==> src/rtl/counter_mon_pkg.sv <==
// Shared event codes, FSM encodings and record sizing for the counter event monitor.
// COUNTER_MON_TIMESTAMP_EN widens each event record with a 16-bit timestamp prefix.
package counter_mon_pkg;

  typedef enum logic [1:0] {
    EVT_WRAP    = 2'b00,
    EVT_MATCH   = 2'b01,
    EVT_RESTART = 2'b10,
    EVT_JUMP    = 2'b11
  } evt_type_e;

  typedef enum logic {
    S_INIT  = 1'b0,
    S_TRACK = 1'b1
  } state_e;

  localparam int TS_W = 16;

`ifdef COUNTER_MON_TIMESTAMP_EN
  localparam int TS_BITS = TS_W;
`else
  localparam int TS_BITS = 0;
`endif

endpackage

==> src/rtl/mon_event_fifo.sv <==
// Synchronous event FIFO with valid/ready drain; a push into a full FIFO is
// still accepted when the head is popped in the same cycle.
module mon_event_fifo #(
  parameter int WIDTH = 18,
  parameter int DEPTH = 4
) (
  input  logic             clock,
  input  logic             reset,
  input  logic             clear,
  input  logic             push,
  input  logic [WIDTH-1:0] push_data,
  output logic             valid,
  input  logic             ready,
  output logic [WIDTH-1:0] data,
  output logic             full
);

  localparam int AW = $clog2(DEPTH);

  logic [WIDTH-1:0] mem [DEPTH];
  logic [AW:0]      wr_ptr;
  logic [AW:0]      rd_ptr;
  logic             pop;
  logic             accept;

  // Extra pointer MSB distinguishes full from empty when the indices coincide.
  assign valid  = (wr_ptr != rd_ptr);
  assign full   = (wr_ptr[AW] != rd_ptr[AW]) && (wr_ptr[AW-1:0] == rd_ptr[AW-1:0]);
  assign pop    = valid && ready;
  assign accept = push && (!full || pop);
  assign data   = valid ? mem[rd_ptr[AW-1:0]] : '0;

  always_ff @(posedge clock or negedge reset) begin
    if (!reset) begin
      wr_ptr <= '0;
      rd_ptr <= '0;
    end else if (clear) begin
      wr_ptr <= '0;
      rd_ptr <= '0;
    end else begin
      if (accept) wr_ptr <= wr_ptr + 1'b1;
      if (pop)    rd_ptr <= rd_ptr + 1'b1;
    end
  end

  always_ff @(posedge clock) begin
    if (accept) mem[wr_ptr[AW-1:0]] <= push_data;
  end

endmodule

==> src/rtl/counter_event_monitor.sv <==
// Watches a 4-bit up-counter, extends it with a wrap count and queues wrap/restart/jump/match
// records for a valid/ready consumer. COUNTER_MON_TIMESTAMP_EN prefixes records with a cycle timestamp.
module counter_event_monitor
  import counter_mon_pkg::*;
#(
  parameter int CNT_W      = 4,
  parameter int WRAP_W     = 12,
  parameter int FIFO_DEPTH = 4
) (
  input  logic                              clock,
  input  logic                              reset,
  input  logic                              clear,
  input  logic                              enable,
  input  logic [CNT_W-1:0]                  counter_in,
  input  logic [CNT_W-1:0]                  match_value,
  output logic [WRAP_W+CNT_W-1:0]           ext_count,
  output logic                              wrap_pulse,
  output logic                              match_pulse,
  output logic                              evt_valid,
  input  logic                              evt_ready,
  output logic [TS_BITS+2+WRAP_W+CNT_W-1:0] evt_data,
  output logic                              evt_overflow
);

  localparam int REC_W = TS_BITS + 2 + WRAP_W + CNT_W;
  localparam logic [CNT_W-1:0] ALL_ONES = '1;

  state_e            state;
  logic [CNT_W-1:0]  prev;
  logic [CNT_W-1:0]  prev_inc;
  logic [WRAP_W-1:0] wrap_cnt;
  logic [WRAP_W-1:0] wrap_next;
  logic              tracking;
  logic              changed;
  logic              is_wrap;
  logic              is_restart;
  logic              is_jump;
  logic              is_match;
  logic              push;
  logic              dropped;
  logic              fifo_full;
  evt_type_e         evt_type;
  logic [REC_W-1:0]  rec;

  // enable only qualifies the upstream counter; changes while it is low surface as jumps.
  logic unused_enable;
  assign unused_enable = enable;

  assign prev_inc = prev + 1'b1;

  always_comb begin
    tracking   = (state == S_TRACK);
    changed    = (counter_in != prev);
    is_wrap    = tracking && (prev == ALL_ONES) && (counter_in == '0);
    is_restart = tracking && (counter_in == '0) && (prev != ALL_ONES) && (prev != '0);
    is_jump    = tracking && changed && (counter_in != prev_inc) && !is_wrap && !is_restart;
    is_match   = tracking && changed && (counter_in == match_value);
    wrap_next  = is_wrap ? wrap_cnt + 1'b1 : wrap_cnt;
    evt_type   = EVT_MATCH;
    if (is_jump)    evt_type = EVT_JUMP;
    if (is_restart) evt_type = EVT_RESTART;
    if (is_wrap)    evt_type = EVT_WRAP;
  end

  assign push    = !clear && (is_wrap || is_restart || is_jump || is_match);
  assign dropped = push && fifo_full && !(evt_valid && evt_ready);

`ifdef COUNTER_MON_TIMESTAMP_EN
  logic [TS_W-1:0] ts;

  always_ff @(posedge clock or negedge reset) begin
    if (!reset)     ts <= '0;
    else if (clear) ts <= '0;
    else            ts <= ts + 1'b1;
  end

  assign rec = {ts, evt_type, wrap_next, counter_in};
`else
  assign rec = {evt_type, wrap_next, counter_in};
`endif

  always_ff @(posedge clock or negedge reset) begin
    if (!reset) begin
      state        <= S_INIT;
      prev         <= '0;
      wrap_cnt     <= '0;
      ext_count    <= '0;
      wrap_pulse   <= 1'b0;
      match_pulse  <= 1'b0;
      evt_overflow <= 1'b0;
    end else if (clear) begin
      state        <= S_INIT;
      prev         <= '0;
      wrap_cnt     <= '0;
      ext_count    <= {{WRAP_W{1'b0}}, counter_in};
      wrap_pulse   <= 1'b0;
      match_pulse  <= 1'b0;
      evt_overflow <= 1'b0;
    end else begin
      case (state)
        S_INIT:  state <= S_TRACK;
        S_TRACK: state <= S_TRACK;
        default: state <= S_INIT;
      endcase
      prev        <= counter_in;
      wrap_cnt    <= wrap_next;
      ext_count   <= {wrap_next, counter_in};
      wrap_pulse  <= is_wrap;
      match_pulse <= is_match;
      if (dropped) evt_overflow <= 1'b1;
    end
  end

  mon_event_fifo #(
    .WIDTH (REC_W),
    .DEPTH (FIFO_DEPTH)
  ) u_fifo (
    .clock     (clock),
    .reset     (reset),
    .clear     (clear),
    .push      (push),
    .push_data (rec),
    .valid     (evt_valid),
    .ready     (evt_ready),
    .data      (evt_data),
    .full      (fifo_full)
  );

endmodule

==> config.mk <==
export PLATFORM = asap7
export DESIGN_NAME = counter_event_monitor
export DESIGN_NICKNAME = d
export VERILOG_FILES = /design/src/rtl/counter_mon_pkg.sv /design/src/rtl/mon_event_fifo.sv /design/src/rtl/counter_event_monitor.sv
export SDC_FILE = /design/constraint.sdc
export NUM_CORES = 1
export LEC_CHECK = 0
export BUFFER_PORTS_ARGS = -buffer_cell BUFx4_ASAP7_75t_R
export CORE_ASPECT_RATIO = 1.5
export CORE_MARGIN = 1.5
export CORE_UTILIZATION = 45
export CORNER = BC
export CTS_CLUSTER_DIAMETER = 10
export DETAILED_ROUTE_END_ITERATION = 10
export PLACE_DENSITY_LB_ADDON = 0.1
export SYNTH_ARGS = -nofsm -noshare
export SYNTH_HDL_FRONTEND = slang
export SYNTH_SLANG_ARGS = --single-unit
==> constraint.sdc <==
# times in ps, capacitances in fF
create_clock -name clock -period 232 [get_ports clock]
set_input_delay 46.4 -clock clock [delete_from_list [all_inputs] [get_ports clock]]
set_output_delay 46.4 -clock clock [all_outputs]
set_load 1 [all_outputs]
**Word level (Yosys, flattened, before mapping)**

Memories as Yosys holds them, arrays and structs flattened.
Cells that the tools add are included.

- Add/subtract/negate cells: 4
- Equality and inequality tests: 8
- Multiplexer cells: 19
- Reduce and logical (&&, ||, !) cells: 30

Operators with widths:

| cell | number |
|---|---|
| 12-bit 2-to-1 mux | 2 |
| 18-bit 2-to-1 mux | 1 |
| 1-bit logical AND | 16 |
| 16-bit 2-to-1 mux | 1 |
| 12-bit by 1-bit adder with 12-bit output (second input constant) | 1 |
| 3-bit 2-to-1 mux | 4 |
| 4-bit inequality test | 2 |
| 1-bit 2-to-1 mux | 7 |
| 3-bit by 1-bit adder with 3-bit output (second input constant) | 2 |
| 2-bit 2-to-1 mux | 3 |
| 2-bit nonzero test | 3 |
| 1-bit zero test | 5 |
| 4-bit by 1-bit adder with 4-bit output (second input constant) | 1 |
| 4-bit == test | 1 |
| 4-bit == test (second input constant) | 1 |
| 4-bit zero test | 1 |
| 1-bit logical OR | 4 |
| 4-bit 2-to-1 mux | 1 |
| 4-bit inequality test (second input constant) | 1 |
| 4-bit nonzero test | 1 |
| 3-bit inequality test | 1 |
| 2-bit == test | 1 |
| 1-bit inequality test | 1 |

- Flip-flop bits (word level): 42
- RAM bits: 72
- Output and inout port bits: 38
- Word-level logic and storage cells: 71
- Memories kept: 1

Memories:

| name | depth | bits a word | rd ports | clocked after Yosys merged registers in | write ports | RTL line | source |
|---|---|---|---|---|---|---|---|
| u_fifo.mem | 4 | 18 | 1 | 0 | 1 | mon_event_fifo.sv:20 | `logic [WIDTH-1:0] mem [DEPTH];` |

**Longest topological paths before layout**

Gate-level depths: netlist of run 1.

- Word-level depth: 13
- Mapped depth: 9
- Mapped depth without buffers: 6

**Hierarchy**

From an unflattened synthesis of run 1, not the netlist that was laid out.

- Cells, all modules: 594
- Area, all modules: 75.801 um2

By module, submodules not included:

| module | times used | cells each | area each (um2) | sequential area each (um2) |
|---|---|---|---|---|
| mon_event_fifo | 1 | 463 | 56.279 | 23.270 |
| counter_event_monitor | 1 | 131 | 19.523 | 9.098 |

**Worst setup path after synthesis of run 1**

Ideal clock, no wire load.

- Kind: input to register
- Start: input port counter_in[1]
- End: memory u_fifo.mem[1][14]
- Setup time: 14.5 ps
- Data arrival time: 238.4 ps
- Required time: 217.5 ps
- Path slack: -20.9 ps
- Stages: 8
- Buffers on the path: 2
- Path through: BUFx3 > OR5x1 > OR4x1 > BUFx3 > OR5x1 > XNOR2x1 > OR3x1 > OAI21x1

- Longest elaborated chain between the ends: 12

Ends and longest elaborated chain:

| element | RTL line | source |
|---|---|---|
| from (decl) | counter_event_monitor.sv:14 | `input logic [CNT_W-1:0] counter_in,` |
| 4-bit zero test | counter_event_monitor.sv:54, counter_event_monitor.sv:55 |  |
| 1-bit logical AND (3 in a row) | counter_event_monitor.sv:55 | `is_restart = tracking && (counter_in == '0) && (prev != ALL_ONES) && (prev != '0);` |
| 1-bit zero test | counter_event_monitor.sv:56 | `is_jump = tracking && changed && (counter_in != prev_inc) && !is_wrap && !is_restart;` |
| 1-bit logical AND | counter_event_monitor.sv:56 |  |
| 1-bit logical OR (2 in a row) | counter_event_monitor.sv:65 | `assign push = !clear && (is_wrap \|\| is_restart \|\| is_jump \|\| is_match);` |
| 1-bit logical AND | counter_event_monitor.sv:65 |  |
| 1-bit logical AND | mon_event_fifo.sv:30 | `assign accept = push && (!full \|\| pop);` |
| 1-bit 2-to-1 mux | mon_event_fifo.sv:47 | `if (accept) mem[wr_ptr[AW-1:0]] <= push_data;` |
| 1-bit 2-to-1 mux (not written as such) | mon_event_fifo.sv:47 |  |
| to (decl) | mon_event_fifo.sv:20 |  |

Parallel ways exist; a longest one is shown, timed or not.

**Worst setup path after layout of run 1**

- Start: register u_fifo.wr_ptr[2]
- End: output port evt_data[4]

- Longest elaborated chain between the ends: 2

Ends and longest elaborated chain:

| element | RTL line | source |
|---|---|---|
| from (decl) | mon_event_fifo.sv:21 | `logic [AW:0] wr_ptr;` |
| from (signal assigned) | mon_event_fifo.sv:41 | `if (accept) wr_ptr <= wr_ptr + 1'b1;` |
| 3-bit inequality test | mon_event_fifo.sv:27 | `assign valid = (wr_ptr != rd_ptr);` |
| 18-bit 2-to-1 mux | mon_event_fifo.sv:31 | `assign data = valid ? mem[rd_ptr[AW-1:0]] : '0;` |
| to (decl) | counter_event_monitor.sv:21 | `output logic [TS_BITS+2+WRAP_W+CNT_W-1:0] evt_data,` |

Every way passes these cells.

==> results of run 1 <==
-- per-layer routing --
metal  vias to the layer above  track usage  part of all wire
M7                           -            0                 0
M5                           0       0.0196             0.023
M2                        3063        0.164              0.35
M1                        2138            -                 -
M3                         243        0.192              0.57
M6                           0            0                 0
M4                          40       0.0177             0.063
-- logic make-up after synthesis --
family,after synthesis,synth area share
AO/OA/AOI/OAI,142,0.218
XOR/XNOR,25,0.0537
buffers and inverters,111,0.0863
flip-flops,102,0.432
other,1,0.000583
AND/OR/NAND/NOR,175,0.210
-- what timing repair did --
action,in CTS,in global routing
pin swaps,44,18
setup buffers,9,11
gates resized for setup,67,28
cloned,13,4
hold buffers,1,1
endpoints found under the hold margin,1,3
endpoints found under the setup margin,96,95
-- layout make-up --
type,instances,area (um^2)
Clock buffer,10,1.36
Tap cell,116,3.38
Clock inverter,6,0.539
Sequential cell,102,32.4
Inverter,70,3.09
Multi-Input combinational cell,344,37.0
Timing Repair Buffer,151,17.6
Fill cell,928,67.4
Tie cell,30,1.31
-- worst max-delay path, cell delays in order (launching register included) --
cell         delay (ps)
DFFASRHQNx1          48
BUFx3                19
XNOR2x2              28
NAND3x2              23
BUFx6f               21
OA21x2               18
BUFx6f               11
-- placed cells by master (no fill, tap or decap), types with 2 or more instances in the layout --
master / count
NOR2x1: 15
AND3x1: 4
OAI21x1: 59
DFFASRHQNx1: 30
AO31x2: 4
XNOR2x2: 14
OA21x2: 35
AND2x2: 7
AND4x1: 5
NAND2x1: 42
AO21x1: 3
BUFx12f: 4
OR4x2: 2
BUFx4: 43
NOR2x2: 4
BUFx4f: 2
OR5x1: 2
TIEHIx1: 30
INVx3: 3
OR2x2: 5
OR3x1: 80
OA211x2: 37
BUFx6f: 53
OR4x1: 6
AOI21x1: 4
DFFHQNx1: 72
BUFx3: 54
XOR2x2: 10
INVx6: 2
INVx1: 69
BUFx2: 3
-- power breakdown --
| group | total [mW] | switching, mW | leakage, nW | internal, mW |
|---|---|---|---|---|
| clock network | 0.415 | 0.246 | 1.55 | 0.169 |
| logic | 1.23 | 0.515 | 48.5 | 0.710 |
| registers | 1.04 | 0.133 | 14.2 | 0.907 |
-- per-stage QoR --
stage          std cells  cell area, um^2  TNS (ps)  setup WS, ps
5_1_grt              829             96.7     -2113         -40.5
6_report             829             96.7     -1767         -36.2
3_3_place_gp         775             88.1     -1779         -28.1
2_1_floorplan        585             76.8      -578         -12.4
3_5_place_dp         775             88.1     -1818         -28.8
4_1_cts              814             94.4     -1276         -37.4
-- worst paths after layout --
check                                  start           endpoint  slack, ps  cells after the start
max                         u_fifo.wr_ptr[2]        evt_data[4]        -36                      6
min                                    reset      ext_count[15]         11                      2
max reg2reg                 u_fifo.rd_ptr[0]   u_fifo.mem[1][5]        -21                      9
min reg2reg                u_fifo.mem[3][11]  u_fifo.mem[3][11]         35                      1
max in group asynchronous              reset            prev[1]        198                      2
min in group clock             counter_in[0]       ext_count[0]         13                      2
-- registers in the layout, indices dropped and copies added, names as in the netlist --
register,cells
evt_overflow,1
u_fifo.mem,72
wrap_pulse,1
u_fifo.rd_ptr,3
u_fifo.wr_ptr,3
wrap_cnt,11
match_pulse,1
ext_count,5
state,1
prev,4
==> run metrics, run 1 <==
DIE HEIGHT 18.8 um; Synth Flop Type DFFHQNx1; total CTS buffers 9; diodes inserted 0; CTS tree built; drt via density 6.62; drc violations 0; Final Hold Slack 11.1 ps; first-pass detailed-route iteration total 4; gr usage total 0.0823; area leader, netlist DFFHQNx1; relative max-transition margin 0.713; routed vias 5484; Hold Violations, Final 0; largest net degree at the start of global routing 31; clock latency on the worst-skew pair 51 ps; Post-synth top cells 80 x OR3x1, 72 x DFFHQNx1, 70 x INVx1; critical path launch point type flop; M4 Wirelength 112 um; CP Max Fanout 8; Crit path required time 186 ps; H-tree depth 3; I/O pin count 51; Core Util, Final 0.589; PwrDens 27700 nW/um^2; worst setup path class reg2out; Initial Util 0.457; initial DRC count 133; final period utilization 1.16; WL M2 611 um; CTS max path bufs 2; status finished, violations left; antenna-violating nets left 0; RSZ-0062 raised after global routing yes; share of layout cells above drive strength 1 0.405; # setup viols final 94; DIE AREA 255 um^2; Critical Path AT 222 ps; Seq cells post-synth 102; Hold Crit Class in2async; final net count 721; port buffer count 49; Synth top area share 0.280; Die X 13.5 um; Layout area overhead 28.9%; failing checks setup timing; Syn. warnings 1; Max Cap Viol 0; vias in the first global route 5182; Total Power 2.68 mW; clock slew at reported path FFs 24 ps; top-count cell post-synth OR3x1; Synth Area per Inst 0.135 um^2; RD Place Congestion 0.509; Syn Inst Count 556; leakage 64.3 nW; register area share after synthesis 0.432; hpwl dp 1.15 mm; Sink Count 102; Max rail drop VDD 9590 uV; Final min period 268 ps; row count 58; measured slew at the worst slew-check pin 91.7 ps; Netlist cell types 31; setup ws final -36.2 ps; first-pass GRT wire length 2.67 mm; FFs w/ async S/R, synth 0.294; Setup crit end kind output port; total wire length 1.76 mm; fmax 3730 MHz; gr ovfl total 0; CTS root buf BUFx4; wire length on M3 999 um; Post-Route Skew 4.44 ps; main area contributors after synthesis DFFHQNx1 28%, DFFASRHQNx1 15%, OR3x1 9.3%; Slew Limit Fails 0; Netlist Area Pre-Place 75.0 um^2; core area 164 um^2; routed length per instance 2.13 um
(Power assumes the default switching activity.)
==> run 2, diff against run 1 <==
--- a/config.mk
+++ b/config.mk
@@ -5,6 +5,7 @@
 export SDC_FILE = /design/constraint.sdc
 export NUM_CORES = 1
 export LEC_CHECK = 0
+export ABC_AREA = 1
 export BUFFER_PORTS_ARGS = -buffer_cell BUFx4_ASAP7_75t_R
 export CORE_ASPECT_RATIO = 1.5
 export CORE_MARGIN = 1.5
==> run 2 against run 1 <==
Net effect:
- the run still ends with setup timing unresolved
- die area grew 6.4%
- area after synthesis grew 8.0%
- combinational power shrank 38%
- first-iteration DRC count shrank 23%
- largest power group unchanged
- highest routed layer unchanged
==> run metrics, run 2 <==
Hold Path Depth 1; setup slack, reg-to-reg 4 ps (was -21 ps); DIE HEIGHT 19.4 um (was 18.8 um); total wire length 1.66 mm (was 1.76 mm); Sink Count 102 (unchanged); CP Max Fanout 14 (was 8); vias in the first global route 5174 (was 5182); CTS root buf BUFx4 (unchanged); Synth Area per Inst 0.132 um^2 (was 0.135 um^2); first-pass detailed-route iteration total 3 (was 4); final period utilization 1.10 (was 1.16); routed length per instance 1.94 um (was 2.13 um); FFs w/ async S/R, synth 0.294 (unchanged); PwrDens 20500 nW/um^2 (was 27700 nW/um^2); share of layout cells above drive strength 1 0.322 (was 0.405); largest net degree at the start of global routing 31 (unchanged); CP cell instances XOR2x2, NOR2x2, NAND2x1, BUFx6f, OA21x2, BUFx6f (was BUFx3, XNOR2x2, NAND3x2, BUFx6f, OA21x2, BUFx6f); leading cell types in the layout, fill and taps excluded 141 x OAI21x1, 116 x INVx1, 72 x DFFHQNx1, 58 x OA21x2, 40 x BUFx4 (was 80 x OR3x1, 72 x DFFHQNx1, 69 x INVx1, 59 x OAI21x1, 54 x BUFx3); RD Place Congestion 0.521 (was 0.509); setup ws final -23.7 ps (was -36.2 ps); buffer and inverter count on the worst path 2 (was 3); Clock power frac 0.245 (was 0.155); worst setup path class reg2out (unchanged); area leader, netlist DFFHQNx1 (unchanged); CP max-delay cell DFFASRHQNx1 (unchanged); sum of negative setup slack -409 ps (was -1767 ps); initial DRC count 102 (was 133); Critical R2R Launch prev[0] (was u_fifo.rd_ptr[0]); antenna-violating nets left 0 (unchanged); Netlist Area Pre-Place 81.0 um^2 (was 75.0 um^2); clock slew at reported path FFs 22 ps (was 24 ps); final net count 744 (was 721); register area share after synthesis 0.400 (was 0.432); CTS tree built (unchanged); Inst Count DP 824 (was 775); total net switching power 0.654 mW (was 0.894 mW); Setup crit end kind output port (unchanged); Max Cap Viol 0 (unchanged); first-pass GRT wire length 2.66 mm (was 2.67 mm); worst hold start counter_in[3]; critical path launch point type flop (unchanged); I/O pin count 51 (unchanged); fmax 3910 MHz (was 3730 MHz); Slew Limit Fails 0 (unchanged); most common cell after layout, fill and taps aside OAI21x1 (was OR3x1); max FFs per register 72 (unchanged); RSZ-0062 raised after global routing yes (unchanged); total CTS buffers 9 (unchanged); gr ovfl total 0 (unchanged); Die X 14.0 um (was 13.5 um); routed vias 5381 (was 5484); Post-synth top cells 141 x OAI21x1, 116 x INVx1, 72 x DFFHQNx1 (was 80 x OR3x1, 72 x DFFHQNx1, 70 x INVx1); measured slew at the worst slew-check pin 76.3 ps (was 91.7 ps); largest stage delay on the critical path 53 ps (was 48 ps); failing checks setup timing (unchanged); Syn Inst Count 614 (was 556); Hold Crit Endpoint ext_count[3]; Synth top area share 0.259 (was 0.280); Synth Flop Type DFFHQNx1 (unchanged); status finished, violations left (unchanged); fin area 98.0 um^2 (was 96.7 um^2); Netlist cell types 27 (was 31); clock latency on the worst-skew pair 51 ps (about the same); Final min period 256 ps (was 268 ps); Pint 1.36 mW (was 1.79 mW); main area contributors after synthesis DFFHQNx1 26%, OAI21x1 20%, DFFASRHQNx1 14% (was DFFHQNx1 28%, DFFASRHQNx1 15%, OR3x1 9.3%); Syn. warnings 1 (unchanged); Total Power 2.01 mW (was 2.68 mW); Critical Path AT 209 ps (was 222 ps); Initial Util 0.458 (was 0.457); drt via density 6.29 (was 6.62); Crit path required time 186 ps (about the same); Reg2Reg Depth 10 (was 9); H-tree depth 3 (unchanged); Hold Crit Class in2reg (was in2async); power share of the combinational group 0.379 (was 0.457); CTS max path bufs 2 (unchanged); top-count cell post-synth OAI21x1 (was OR3x1); gr usage total 0.0761 (was 0.0823); DIE AREA 271 um^2 (was 255 um^2); # setup viols final 19 (was 94); port buffer count 49 (unchanged); Hold Violations, Final 0 (unchanged); hpwl dp 1.24 mm (was 1.15 mm); relative max-transition margin 0.762 (was 0.713); dpl cell area 92.8 um^2 (was 88.1 um^2); Sequential Power Share 0.376 (was 0.388); leakage 61.8 nW (was 64.3 nW); Layout area overhead 21.0% (was 28.9%); Net Sw Frac 0.325 (was 0.334); Final Hold Slack 3.15 ps (was 11.1 ps); Crit path max-delay family flip-flops (was buffers and inverters); Critical R2R Capture u_fifo.mem[2][13] (was u_fifo.mem[1][5]); Post-Route Skew 4.75 ps (was 4.44 ps); Max rail drop VDD 6910 uV (was 9590 uV); final non-filler cell total 856 (was 829); row count 60 (was 58); core area 177 um^2 (was 164 um^2); drc violations 0 (unchanged); Seq cells post-synth 102 (unchanged); most used cell, CP BUFx6f (unchanged); diodes inserted 0 (unchanged)
==> run 2: worst register-to-register path, stage delays in order, from the launching register on <==
cell	delay, ps
DFFASRHQNx1	60
BUFx3	23
NOR2x1	11
XNOR2x2	27
NOR2x1	10
AOI21x1	10
OAI21x1	12
BUFx6f	19
BUFx12f	20
OAI21x1	15
OAI21x1	7
==> run 2: layout make-up <==
type	instances	area (um^2)
Fill cell	944	78.7
Multi-Input combinational cell	359	40.5
Sequential cell	102	32.4
Timing Repair Buffer	111	12.7
Inverter	118	5.21
Tap cell	120	3.50
Clock buffer	14	2.22
Tie cell	30	1.31
Clock inverter	2	0.190
==> run 2: how the worst max path moves through the flow <==
stage	startpoint	to	depth (start not counted)
floorplan	prev[1]	u_fifo.mem[0][16]	9
global placement	counter_in[1]	u_fifo.mem[3][10]	11
detailed placement	counter_in[1]	u_fifo.mem[3][10]	11
CTS	u_fifo.rd_ptr[0]	evt_data[4]	6
global route	u_fifo.rd_ptr[1]	evt_data[4]	6
finish	u_fifo.rd_ptr[1]	evt_data[3]	6
==> run 2: power groups by stage <==
stage               clock (mW)  sequential, mW  combinational (mW)
floorplan                    0           0.778               0.530
global placement             0           0.781               0.696
detailed placement           0           0.782               0.703
CTS                      0.497           0.757               0.757
global route             0.514           0.762               0.799
finish                   0.493           0.757               0.763
==> run 2: repair_timing <==
| action | 4_1_cts | 5_1_grt |
|---|---|---|
| gates cloned | 1 | 0 |
| pin swaps | 2 | 7 |
| setup endpoints to repair | 19 | 91 |
| setup buffers | 6 | 5 |
| hold buffers | 2 | 2 |
| hold endpoints to repair | 2 | 5 |
| gates resized for setup | 37 | 9 |
==> run 2: metrics by stage <==
stage                     setup WS, ps  utilization
after floorplan                -0.0229            -
after global placement            1.09        0.525
after detailed placement        -0.907        0.525
after CTS                        -23.0        0.548
after global routing             -29.6        0.555
final                            -23.7        0.555
==> run 2: routing by layer <==
metal	vias to the layer above	track usage	wire (um)
M2	2956	0.164	603
M4	33	0.0199	115
M1	2170	-	-
M6	0	0	0
M5	0	0.0157	29
M7	-	0	0
M3	222	0.167	912
==> run 2: logic make-up after synthesis <==
| group | count (synthesis) | synth area share |
|---|---|---|
| flip-flops | 102 | 0.400 |
| buffers and inverters | 152 | 0.100 |
| other | 1 | 0.000540 |
| AND/OR/NAND/NOR | 103 | 0.125 |
| AO/OA/AOI/OAI | 230 | 0.323 |
| XOR/XNOR | 26 | 0.0515 |
